[src/rtl/mem_dump_engine_pkg.sv]
// mem_dump_engine_pkg: FSM state encoding and word size shared by the dump engine (SUM state only with DUMP_CHECKSUM_EN)
package mem_dump_engine_pkg;
    localparam int WORD_BYTES = 4;
    typedef enum logic [2:0] {
        IDLE,
        FETCH,
        SEND,
        DONE
`ifdef DUMP_CHECKSUM_EN
        , SUM
`endif
    } state_t;
endpackage

[src/rtl/mem_dump_engine.sv]
// mem_dump_engine: streams word_count words from a combinational-read memory onto a valid/ready port
// Optional DUMP_CHECKSUM_EN appends a modulo-2^32 sum of all streamed words as a trailing word.
module mem_dump_engine
    import mem_dump_engine_pkg::*;
#(
    parameter int MAX_WORDS = 1024,
    parameter int CNT_W     = 11
) (
    input  logic             clk,
    input  logic             reset,
    input  logic             start,
    input  logic [31:0]      base_addr,
    input  logic [CNT_W-1:0] word_count,
    output logic [31:0]      mem_addr,
    input  logic [31:0]      mem_rdata,
    output logic [31:0]      out_data,
    output logic             out_valid,
    input  logic             out_ready,
    output logic             busy,
    output logic             done
);
`ifdef DUMP_CHECKSUM_EN
    localparam state_t LAST = SUM;
    logic [31:0] sum_q;
`else
    localparam state_t LAST = DONE;
`endif
    state_t           state_q, state_d;
    logic [31:0]      addr_q, maddr_q, data_q;
    logic [CNT_W-1:0] cnt_q;
    // state register
    always_ff @(posedge clk) begin
        if (reset) state_q <= IDLE;
        else       state_q <= state_d;
    end
    // next-state logic; the trailing state is SUM or DONE depending on the build
    always_comb begin
        state_d = state_q;
        case (state_q)
            IDLE:    if (start) state_d = (word_count != '0) ? FETCH : LAST;
            FETCH:   state_d = SEND;
            SEND:    if (out_ready) state_d = (cnt_q > CNT_W'(1)) ? FETCH : LAST;
`ifdef DUMP_CHECKSUM_EN
            SUM:     if (out_ready) state_d = DONE;
`endif
            DONE:    state_d = IDLE;
            default: state_d = IDLE;
        endcase
    end
    // datapath: latch request, capture fetched word, advance address/count on each transfer
    always_ff @(posedge clk) begin
        if (reset) begin
            addr_q  <= '0;
            maddr_q <= '0;
            data_q  <= '0;
            cnt_q   <= '0;
`ifdef DUMP_CHECKSUM_EN
            sum_q   <= '0;
`endif
        end else begin
            if (state_q == IDLE && start) begin
                addr_q <= base_addr & ~32'h3;
                cnt_q  <= (word_count > CNT_W'(MAX_WORDS)) ? CNT_W'(MAX_WORDS) : word_count;
`ifdef DUMP_CHECKSUM_EN
                sum_q  <= '0;
`endif
            end
            if (state_q == FETCH) begin
                data_q  <= mem_rdata;
                maddr_q <= addr_q;
            end
            if (state_q == SEND && out_ready) begin
                addr_q <= addr_q + 32'(WORD_BYTES);
                cnt_q  <= cnt_q - CNT_W'(1);
`ifdef DUMP_CHECKSUM_EN
                sum_q  <= sum_q + data_q;
`endif
            end
        end
    end
    // outputs decoded from state; mem_addr holds the last fetched address outside FETCH
    always_comb begin
        busy     = state_q != IDLE;
        done     = state_q == DONE;
        mem_addr = (state_q == FETCH) ? addr_q : maddr_q;
`ifdef DUMP_CHECKSUM_EN
        out_valid = (state_q == SEND) || (state_q == SUM);
        out_data  = (state_q == SUM) ? sum_q : data_q;
`else
        out_valid = state_q == SEND;
        out_data  = data_q;
`endif
    end
endmodule

[config.mk]
export PLATFORM = asap7
export DESIGN_NAME = mem_dump_engine
export DESIGN_NICKNAME = d
export VERILOG_FILES = /design/src/rtl/mem_dump_engine_pkg.sv /design/src/rtl/mem_dump_engine.sv
export SDC_FILE = /design/constraint.sdc
export NUM_CORES = 1
export LEC_CHECK = 0
export BUFFER_PORTS_ARGS = -buffer_cell BUFx2_ASAP7_75t_R
export CORE_ASPECT_RATIO = 0.7
export CORE_MARGIN = 2
export CORE_UTILIZATION = 37
export CORNER = TC
export CTS_BUF_LIST = BUFx8_ASAP7_75t_R
export CTS_CLUSTER_DIAMETER = 15
export CTS_CLUSTER_SIZE = 30
export DETAILED_ROUTE_END_ITERATION = 10
export GPL_TIMING_DRIVEN = 0
export SKIP_LAST_GASP = 1
export SLEW_MARGIN = 20
export SYNTH_ARGS = -nofsm -noshare
export SYNTH_HDL_FRONTEND = slang
export SYNTH_SLANG_ARGS = --single-unit
[constraint.sdc]
# times in ps, capacitances in fF
create_clock -name clk -period 780 [get_ports clk]
set_clock_uncertainty 10 [all_clocks]
set_input_delay 117 -clock clk [delete_from_list [all_inputs] [get_ports clk]]
set_output_delay 117 -clock clk [all_outputs]
set_load 0.5 [all_outputs]
Word-level counts from Yosys, hierarchy flattened
Index checks and enable logic that the tools add are counted.

operators by class
  $add $sub $neg = 2
  magnitude comparators = 2
  eq/ne operators = 5
  muxes and demuxes = 11
  reductions and logical operators = 7

operator list
  kind                                                    count
  2-to-1 mux 32 bit                                       3
  2-to-1 mux 11 bit                                       3
  adder 32 x 3 -> 32 bit (second input constant)          1
  > comparator 11 x 1 -> 1 bit (second input constant)    1
  > comparator 11 bit (second input constant)             1
  nonzero test 11 bit                                     1
  subtractor 11 x 1 -> 11 bit (second input constant)     1
  one-hot mux 3 bit (3 select lines)                      1
  == test 3 x 2 -> 1 bit (second input constant)          2
  2-to-1 mux 3 bit                                        2
  2-to-1 mux 2 bit                                        2
  == test 3 x 1 -> 1 bit (second input constant)          1
  zero test 3 bit                                         1
  nonzero test 3 bit                                      1
  logical AND 1 bit                                       2
  inequality test 2 x 1 -> 1 bit (second input constant)  1
  inequality test 2 bit (second input constant)           1
  AND reduction 2 bit                                     1
  nonzero test 2 bit                                      1

word-level totals
  register bits = 110
  output and inout bits = 67
  logic and storage cells = 32

Depth between registers and ports, before layout
Gate-level depths: netlist of the first run.

  depth in word-level cells = 4
  depth in mapped cells = 7

Least setup slack after synthesis of the first run
Ideal clock, no wire load.

  path type = register to output
  start point = register state_q[1]
  end point = output port mem_addr[15]
  arrival = 225.2 ps
  slack = 427.8 ps
  stages on the path, launching flop included = 6
  path buffers = 2
  path through = DFFHQNx1 -> BUFx2 -> NAND2x1 -> BUFx2 -> NAND2x1 -> OA21x2

between the ends
  longest elaborated chain between the ends = 2

RTL lines
  what                    RTL line               text
  start, declared         mem_dump_engine.sv:28  state_t state_q, state_d;
  start signal, assigned  mem_dump_engine.sv:34  else state_q <= state_d;
  == test 3 x 1 -> 1 bit  mem_dump_engine.sv:85  mem_addr = (state_q == FETCH) ? addr_q : maddr_q;
  2-to-1 mux 32 bit       -
  end, declared           mem_dump_engine.sv:14  output logic [31:0] mem_addr,

No other way between the ends.

Worst setup path in the final report of the first run
  start point = register state_q[0]
  end point = output port mem_addr[21]

The elaborated chain is that of the path after synthesis.

==> results of run 1 <==
-- worst min-delay path by stage --
stage                end  startpoint  slack, ps
2_1_floorplan  addr_q[6]   addr_q[6]         47
3_3_place_gp   addr_q[6]   addr_q[6]         50
3_5_place_dp   addr_q[6]   addr_q[6]         50
4_1_cts        addr_q[6]   addr_q[6]         50
5_1_grt        addr_q[6]   addr_q[6]         54
6_report       addr_q[6]   addr_q[6]         51
-- critical path, cell delays in order (launching register included) --
cell      delay, ps
DFFHQNx1         66
INVx1            37
NAND2x1          70
BUFx2            62
NAND2x1          15
OA21x2           21
BUFx2            19
-- power by group --
part | switching [mW] | total [mW] | internal, mW
logic | 0.0447 | 0.0951 | 0.0504
registers | 0.0103 | 0.192 | 0.182
clock network | 0.0607 | 0.105 | 0.0443
total | 0.116 | 0.392 | 0.277
-- cells by family (layout without fill, tap and decap cells) --
kind of cell,Yosys count,in the layout,share of synthesized area
AND/OR/NAND/NOR,203,203,0.240
AO/OA/AOI/OAI,180,180,0.269
buffers and inverters,114,272,0.0830
flip-flops,107,107,0.401
XOR/XNOR,3,3,0.00637
-- per-stage QoR --
step | hold slack, ps | util
2_1_floorplan | 46.6 | -
3_3_place_gp | 49.5 | 0.444
3_5_place_dp | 50.0 | 0.444
4_1_cts | 50.1 | 0.455
5_1_grt | 54.0 | 0.455
6_report | 51.0 | 0.455
-- cells in the final DEF (no fill, tap or decap), types with 3 or more instances in the layout --
master	netlist	layout
AOI211x1	7	7
OR4x1	19	19
AND4x1	6	6
AND3x1	20	20
INVx5	0	4
DFFHQNx1	107	107
OR5x1	5	5
AND5x1	3	3
OR2x2	9	9
NAND2x1	28	28
NOR2x1	21	21
AO32x1	22	22
AOI21x1	24	24
OR4x2	3	3
BUFx8	0	9
AO21x1	15	15
BUFx2	42	185
OR3x1	43	43
OAI21x1	4	4
AO22x1	8	8
OA31x2	3	3
AND2x2	42	42
OA211x2	44	44
INVx1	69	69
OA21x2	47	47
-- per-layer routing --
layer  part of all wire  global-route usage  vias up
M7                    0                   0        -
M6                    0                   0        0
M5                0.061              0.0323        0
M4                 0.11              0.0316      121
M3                 0.43               0.141      518
M2                 0.40               0.186     3523
M1                    -                   -     2459
-- final cells by class --
| class | count | area [um^2] | area share |
|---|---|---|---|
| multi-input combinational | 386 | 40.1 | 0.431 |
| sequential | 107 | 31.2 | 0.335 |
| timing repair buffer | 143 | 10.4 | 0.112 |
| buffer | 45 | 3.44 | 0.0369 |
| inverter | 69 | 3.02 | 0.0324 |
| tap | 88 | 2.57 | 0.0275 |
| clock buffer | 9 | 1.57 | 0.0169 |
| clock inverter | 6 | 0.816 | 0.00876 |
-- registers in the layout, indices dropped and copies added, names as in the netlist --
| register | flops |
|---|---|
| maddr_q | 32 |
| out_data | 32 |
| addr_q | 30 |
| cnt_q | 11 |
| state_q | 2 |
==> results.py, run 1 <==
metrics = {
    "power": {
        "power.density_nw_per_um2": 4210,
        "p_leak_nw": 82.1,
        "peakVddDrop_v": 0.00128,
        "power.total_mw": 0.392,
    },
    "finish": {
        "layout.nets": 840,
        "antenna_cells": 0,
        "final_cell_count_no_fill": 853,
        "design_area_um2": 93.2,
        "drive_above_1_share": 0.464,
        "syn_to_final_growth_pct": 19.8,
        "nFillCells": 1052,
    },
    "yosys": {
        "yosysWarnings": 1,
        "dominantRegCellSynth": "DFFHQNx1",
        "synth.avg_cell_area_um2": 0.128,
        "seq_area_frac_synth": 0.401,
        "yosys-top-cells-area": "DFFHQNx1 40%, OA211x2 6.6%, OA21x2 6.2%",
        "synth_cells": 607,
        "synth_top_area_share": 0.401,
        "ys_seq_elements": 107,
        "yosysTopAreaCell": "DFFHQNx1",
        "synth_most_common_cell": "DFFHQNx1",
        "syn-num-nets": 686,
        "synth.distinct_cells": 35,
        "async_flop_share": 0,
        "syn-cell-area_um2": 77.8,
        "synthTopCellsByCount": "107 x DFFHQNx1, 69 x INVx1, 47 x OA21x2, 44 x OA211x2, 43 x OR3x1",
    },
    "run": {
        "cap_viol_max_count": 0,
    },
    "sta": {
        "max_slew_margin": 0.633,
        "timing.fmax_mhz": 2080,
        "hold_viol_final": 0,
        "finalMaxSlewViolations": 0,
        "period_share": 0.617,
        "timing.final.crit_period_ps": 481,
        "final.setup.tns_ps": 0,
        "tightestPinTransition_ps": 117,
        "rsz0062_at_grt": "no",
        "finalSetupViolCount": 0,
        "finalWorstSetupSlack_ps": 299,
    },
    "setup_path": {
        "critPathLaunchType": "flop",
        "regToRegSetupSlack_ps": 458,
        "crit_arrival_ps": 354,
        "worstRegToRegCells": 5,
        "worstPathMaxFanout": 10,
        "r2r-end": "addr_q[28]",
        "crit_path_end_kind": "output port",
        "regToRegStartpoint": "addr_q[14]",
        "startpoint": "state_q[0]",
        "crit_end": "mem_addr[21]",
        "path_class": "reg -> out",
        "critPathRequiredTime_ps": 653,
    },
    "worst_hold_path": {
        "min_path_type": "reg -> reg",
        "holdPathStages": 1,
    },
    "detailed_routing": {
        "wl_m4_um": 262,
        "drtPass1Iterations": 5,
        "wl_m3_um": 988,
        "drc": 0,
        "drt-wirelength-per-cell_um": 2.72,
        "finalWirelength_mm": 2.32,
        "vias_per_cell": 7.76,
        "vias": 6621,
        "wl_m2_um": 925,
        "drtIter0Drc": 175,
        "ant_nets": 0,
    },
    "floorplan": {
        "fp.dieH_um": 16.1,
        "dieArea_um2": 344,
        "io_pins": 146,
        "die_x_um": 21.3,
        "core_area_um2": 205,
        "fp-row-count": 44,
        "start_util": 0.380,
    },
    "placed_design": {
        "place_ws_ps": 370,
        "postPlaceCellArea_um2": 90.8,
        "gp_congestion": 0.593,
        "dp_cells": 838,
        "portBuffers": 143,
        "hpwl_mm": 1.81,
    },
    "clock_network": {
        "clkSinkCount": 107,
        "cts_setup_buffers": 0,
        "hold_buffers": 0,
        "cts_max_level": 3,
        "cts_root_buf": "BUFx8",
        "clock_latency_ps": 58,
        "clockBufferDepth": 2,
        "cts_buffers": 9,
        "cts_tree": "built",
        "clk_pin_slew_ps": 21,
        "cts_resized": 0,
    },
    "global_routing": {
        "grt_pass1_vias": 6046,
        "track_usage": 0.0796,
        "grt_max_degree": 19,
        "grt_pass1_wl_mm": 3.45,
        "grt.overflow.total": 0,
    },
    "run_status": {
        "status": "finished, final reports clean",
    },
}
Note: power is estimated with default switching activity, not from simulation.
==> run 2: changes to the inputs <==
ABC_AREA = 1   (was not set)
clock period = 460 ps   (was 780 ps; I/O delays follow)
==> run 2 against run 1 <==
  * Hold slack worse by 29 ps
  * Global-route usage down 0.51 points
  * Total power up 66%
==> results.py, run 2 <==
metrics = {
    "setup_path": {
        "path_common_cell": "NOR2x1",
        "slowest_delay_ps": 55,
        "path_class": "reg -> out",
        "crit_path_end_kind": "output port",
        "regToRegStartpoint": "addr_q[5]",
        "worstPathMaxFanout": 10,
        "worstPathCellList": "BUFx6f -> INVx4 -> NOR2x1 -> BUFx3 -> NOR2x1 -> AO21x1 -> BUFx2",
        "critPathLaunchType": "flop",
        "cpMaxStageDelayCell": "DFFHQNx1",
        "crit_arrival_ps": 299,
        "critPathRequiredTime_ps": 381,
        "startpoint": "state_q[1]",
    },
    "sta": {
        "final.setup.tns_ps": 0,
        "timing.fmax_mhz": 2640,
        "rsz0062_at_grt": "no",
        "hold_viol_final": 0,
        "finalMaxSlewViolations": 0,
        "timing.final.crit_period_ps": 378,
        "finalSetupViolCount": 0,
        "max_slew_margin": 0.694,
        "period_share": 0.822,
        "tightestPinTransition_ps": 97.9,
    },
    "placed_design": {
        "portBuffers": 142,
        "gp_congestion": 0.564,
        "hpwl_mm": 1.86,
        "dp_cells": 951,
    },
    "finish": {
        "final_common_cell": "BUFx2",
        "antenna_cells": 0,
        "final_cell_count_no_fill": 966,
        "nFillCells": 1243,
        "syn_to_final_growth_pct": 17.5,
        "mostFrequentLayoutCells": "165 x BUFx2, 107 x DFFHQNx1, 91 x NOR2x1, 81 x OA21x2, 80 x INVx1",
        "utilization": 0.452,
        "layout.nets": 949,
        "drive_above_1_share": 0.406,
    },
    "detailed_routing": {
        "wl_m2_mm": 1.03,
        "ant_nets": 0,
        "vias": 6666,
        "wl_m3_um": 896,
        "wl_m4_um": 256,
        "vias_per_cell": 6.90,
        "drt-wirelength-per-cell_um": 2.42,
        "drtIter0Drc": 109,
        "drtPass1Iterations": 4,
        "drc": 0,
        "finalWirelength_mm": 2.33,
    },
    "global_routing": {
        "grt_pass1_vias": 6126,
        "track_usage": 0.0745,
        "grt_pass1_wl_mm": 3.50,
        "grt.overflow.total": 0,
        "grt_max_degree": 18,
    },
    "clock_network": {
        "clockBufferDepth": 2,
        "cts_buffers": 9,
        "hold_buffers": 0,
        "cts_setup_buffers": 0,
        "cts_max_level": 3,
        "clock_latency_ps": 57,
        "cts_root_buf": "BUFx8",
        "cts_resized": 0,
        "cts_tree": "built",
        "clkSinkCount": 107,
        "clk_pin_slew_ps": 22,
    },
    "power": {
        "peakVddDrop_v": 0.00223,
        "p_sw_frac": 0.303,
        "p_int_mw": 0.455,
        "p_sw_mw": 0.198,
        "power_frac_comb": 0.239,
        "power.density_nw_per_um2": 6370,
        "p_seq_frac": 0.484,
        "p_leak_nw": 94.5,
        "clock_power_share": 0.277,
    },
    "floorplan": {
        "dieArea_um2": 376,
        "fp-row-count": 46,
        "fp.dieH_um": 16.8,
        "core_area_um2": 227,
        "io_pins": 146,
        "start_util": 0.385,
        "die_x_um": 22.3,
    },
    "yosys": {
        "synth.distinct_cells": 38,
        "async_flop_share": 0,
        "dominantRegCellSynth": "DFFHQNx1",
        "synth.avg_cell_area_um2": 0.122,
        "yosysWarnings": 1,
        "yosysTopAreaCell": "DFFHQNx1",
        "synth_cells": 717,
        "synth_top_area_share": 0.358,
        "seq_area_frac_synth": 0.358,
        "synth_most_common_cell": "DFFHQNx1",
        "syn-cell-area_um2": 87.2,
        "syn-num-nets": 796,
        "synthTopCellsByCount": "107 x DFFHQNx1, 91 x NOR2x1, 81 x OA21x2, 80 x INVx1, 60 x NAND2x1",
        "yosys-top-cells-area": "DFFHQNx1 36%, OA21x2 9.5%, NOR2x1 9.1%",
        "ys_seq_elements": 107,
    },
    "worst_hold_path": {
        "min-delay-start": "mem_rdata[13]",
        "min_path_type": "in -> reg",
    },
    "run": {
        "cap_viol_max_count": 0,
    },
    "run_status": {
        "status": "finished, final reports clean",
    },
}
-- run 2: cell types whose count changed in the layout (fill, tap and decap cells not counted), moves of 17 or more --
| cell | before | now |
|---|---|---|
| NOR2x1 | 21 | 91 |
| OA211x2 | 44 | 4 |
| AO21x1 | 15 | 50 |
| OA21x2 | 47 | 81 |
| NAND2x1 | 28 | 60 |
| OR3x1 | 43 | 14 |
| BUFx2 | 185 | 165 |
| AOI21x1 | 24 | 43 |
| AO32x1 | 22 | 4 |
| OAI21x1 | 4 | 21 |
| OR4x1 | 19 | 2 |
-- run 2: power groups by stage --
stage,combinational [mW],clock (mW),sequential (mW)
after floorplan,0.114,0,0.326
after global placement,0.156,0,0.327
after detailed placement,0.156,0,0.327
after CTS,0.157,0.184,0.316
after global routing,0.165,0.191,0.317
final,0.156,0.181,0.316
-- run 2: routing by layer --
metal / part of all wire / global-route usage / vias to the layer above
M4: 0.11 / 0.0342 / 117
M2: 0.44 / 0.182 / 3506
M1: - / - / 2635
M3: 0.38 / 0.121 / 406
M5: 0.063 / 0.0303 / 2
M6: 0 / 0 / 0
M7: 0 / 0 / -
-- run 2: logic make-up after synthesis --
| kind of cell | count (synthesis) | synth area share |
|---|---|---|
| xor gates and xnor gates | 2 | 0.00385 |
| buffers and inverters | 125 | 0.0866 |
| DFF | 107 | 0.358 |
| AOI/OAI and AO/OA | 222 | 0.273 |
| and+or+nand+nor | 261 | 0.278 |
-- run 2: critical path, delay by kind of cell (launching register included) --
kind | cells | cell delay (ps)
AOI/OAI and AO/OA | 1 | 29
buffers and inverters | 4 | 105
DFF | 1 | 55
and+or+nand+nor | 2 | 49
-- run 2: final cells by class --
class | count | area [um^2] | share of cell area
Inverter | 86 | 3.89 | 0.0380
Sequential cell | 107 | 31.2 | 0.305
Clock buffer | 10 | 1.75 | 0.0171
Multi-Input combinational cell | 485 | 48.4 | 0.473
Buffer | 39 | 3.66 | 0.0357
Tap cell | 92 | 2.68 | 0.0262
Timing Repair Buffer | 142 | 10.4 | 0.101
Clock inverter | 5 | 0.467 | 0.00455
-- run 2: path summary, 6_finish.rpt --
kind	end	slack (ps)	cells after the start
min reg2reg	maddr_q[5]	58	2
max	mem_addr[31]	82	7
max reg2reg	addr_q[26]	162	9
min	out_data[13]	22	2
-- run 2: through the flow --
step           setup WS (ps)  hold WS [ps]  instance area, um^2  power (mW)
2_1_floorplan            197          56.9                 87.2       0.440
4_1_cts                 82.8          20.9                  102       0.658
5_1_grt                 72.2          18.2                  102       0.673
3_3_place_gp             148          57.3                  100       0.484
3_5_place_dp             150          58.1                  100       0.484
6_report                81.8          22.2                  102       0.653
==> run 3: changes to the inputs <==
clock period = 360 ps   (was 460 ps; I/O delays follow)
==> run 3 against run 2 <==
  * Clock power up 28%
  * Via count up 0.53%
  * Critical path depth did not move
  * Largest cell class unchanged
  * Largest power group unchanged
  * Global-route usage is the same
  * Register-to-register slack worse by 99 ps
==> results.py, run 3 (synthesis gave the netlist of run 2 again) <==
metrics = {
    "sta": {
        "finalWorstSetupSlack_ps": 15.2,
        "finalMaxSlewViolations": 0,
        "hold_viol_final": 0,
        "timing.final.crit_period_ps": 345,
        "timing.fmax_mhz": 2900,
        "final.setup.tns_ps": 0,
        "max_slew_margin": 0.706,
        "period_share": 0.958,
        "rsz0062_at_grt": "no",
        "tightestPinTransition_ps": 94.2,
        "finalSetupViolCount": 0,
    },
    "finish": {
        "syn_to_final_growth_pct": 17.6,
        "design_area_um2": 103,
        "utilization": 0.452,
        "layout.nets": 949,
        "final_common_cell": "BUFx2",
        "nFillCells": 1245,
        "antenna_cells": 0,
        "final_cell_count_no_fill": 966,
        "drive_above_1_share": 0.407,
        "mostFrequentLayoutCells": "165 x BUFx2, 107 x DFFHQNx1, 90 x NOR2x1, 81 x OA21x2, 80 x INVx1",
    },
    "setup_path": {
        "r2r-end": "addr_q[21]",
        "regToRegStartpoint": "addr_q[3]",
        "crit_path_end_kind": "output port",
        "path_class": "reg -> out",
        "critPathLaunchType": "flop",
        "crit_arrival_ps": 281,
        "worstRegToRegCells": 9,
        "critPathRequiredTime_ps": 296,
        "worstPathMaxFanout": 10,
        "regToRegSetupSlack_ps": 63,
    },
    "run_status": {
        "status": "finished, final reports clean",
    },
    "detailed_routing": {
        "ant_nets": 0,
        "finalWirelength_mm": 2.34,
        "vias_per_cell": 6.94,
        "drc": 0,
        "drtIter0Drc": 97,
        "vias": 6701,
        "drtPass1Iterations": 4,
        "drt-wirelength-per-cell_um": 2.42,
    },
    "placed_design": {
        "postPlaceCellArea_um2": 100,
        "portBuffers": 142,
        "dp_cells": 951,
        "gp_congestion": 0.564,
        "place_ws_ps": 64.6,
        "hpwl_mm": 1.86,
    },
    "clock_network": {
        "cts_max_level": 3,
        "cts_tree": "built",
        "clock_latency_ps": 58,
        "clockBufferDepth": 2,
        "cts_buffers": 9,
        "hold_buffers": 0,
        "clk_pin_slew_ps": 22,
        "cts_setup_buffers": 0,
        "clkSinkCount": 107,
        "cts_root_buf": "BUFx8",
    },
    "floorplan": {
        "die_x_um": 22.3,
        "start_util": 0.385,
        "dieArea_um2": 376,
        "fp-row-count": 46,
        "io_pins": 146,
        "core_area_um2": 227,
        "fp.dieH_um": 16.8,
    },
    "worst_hold_path": {
        "min-delay-start": "mem_rdata[13]",
        "holdPathStages": 2,
        "min_to": "out_data[13]",
        "min_path_type": "in -> reg",
    },
    "global_routing": {
        "grt_pass1_vias": 6126,
        "track_usage": 0.0745,
        "grt_pass1_wl_mm": 3.50,
        "grt.overflow.total": 0,
        "grt_max_degree": 18,
    },
    "power": {
        "power.density_nw_per_um2": 8140,
        "p_leak_nw": 94.6,
        "peakVddDrop_v": 0.00285,
    },
    "run": {
        "cap_viol_max_count": 0,
    },
}
run 3: layer usage:
layer  global-route usage  vias up  wire (um)
M1                      -     2635          -
M2                  0.182     3546       1030
M3                  0.121      406        899
M4                 0.0342      112        266
M5                 0.0303        2        144
M6                      0        0          0
M7                      0        -          0
run 3: cell type report:
| class | count | area, um^2 | area share |
|---|---|---|---|
| clock buffer | 10 | 1.75 | 0.0171 |
| timing repair buffer | 142 | 10.4 | 0.101 |
| buffer | 39 | 3.69 | 0.0360 |
| tap | 92 | 2.68 | 0.0262 |
| inverter | 86 | 3.89 | 0.0380 |
| clock inverter | 5 | 0.467 | 0.00455 |
| multi-input combinational | 485 | 48.5 | 0.473 |
| sequential | 107 | 31.2 | 0.304 |
run 3: how the worst max path moves through the flow:
stage / cells after the start / from / endpoint
after floorplan: 7 / addr_q[3] / addr_q[17]
after global placement: 7 / state_q[1] / mem_addr[31]
after detailed placement: 7 / state_q[1] / mem_addr[31]
after CTS: 7 / state_q[1] / mem_addr[31]
after global routing: 7 / state_q[1] / mem_addr[29]
final: 7 / state_q[1] / mem_addr[24]
run 3: metrics by stage:
step,hold slack [ps],power (mW)
after floorplan,51.7,0.562
after global placement,57.3,0.618
after detailed placement,58.1,0.618
after CTS,5.93,0.840
after global routing,3.22,0.860
final,7.06,0.835
run 3: what timing repair did:
item,CTS,global route
pin swaps,0,0
setup endpoints to repair,6,31
gates resized for setup,0,2
run 3: worst max-delay path: stages, from the launching register on:
cell and delay [ps]:
DFFHQNx1 55, BUFx6f 26, INVx4 13, NOR2x2 22, BUFx3 39, NOR2x1 16, AO21x1 26, BUFx2 21
run 3: power breakdown:
part	total [mW]	internal (mW)	switching, mW
clock network	0.231	0.102	0.129
logic	0.199	0.0926	0.107
registers	0.404	0.386	0.0179
total	0.835	0.581	0.253
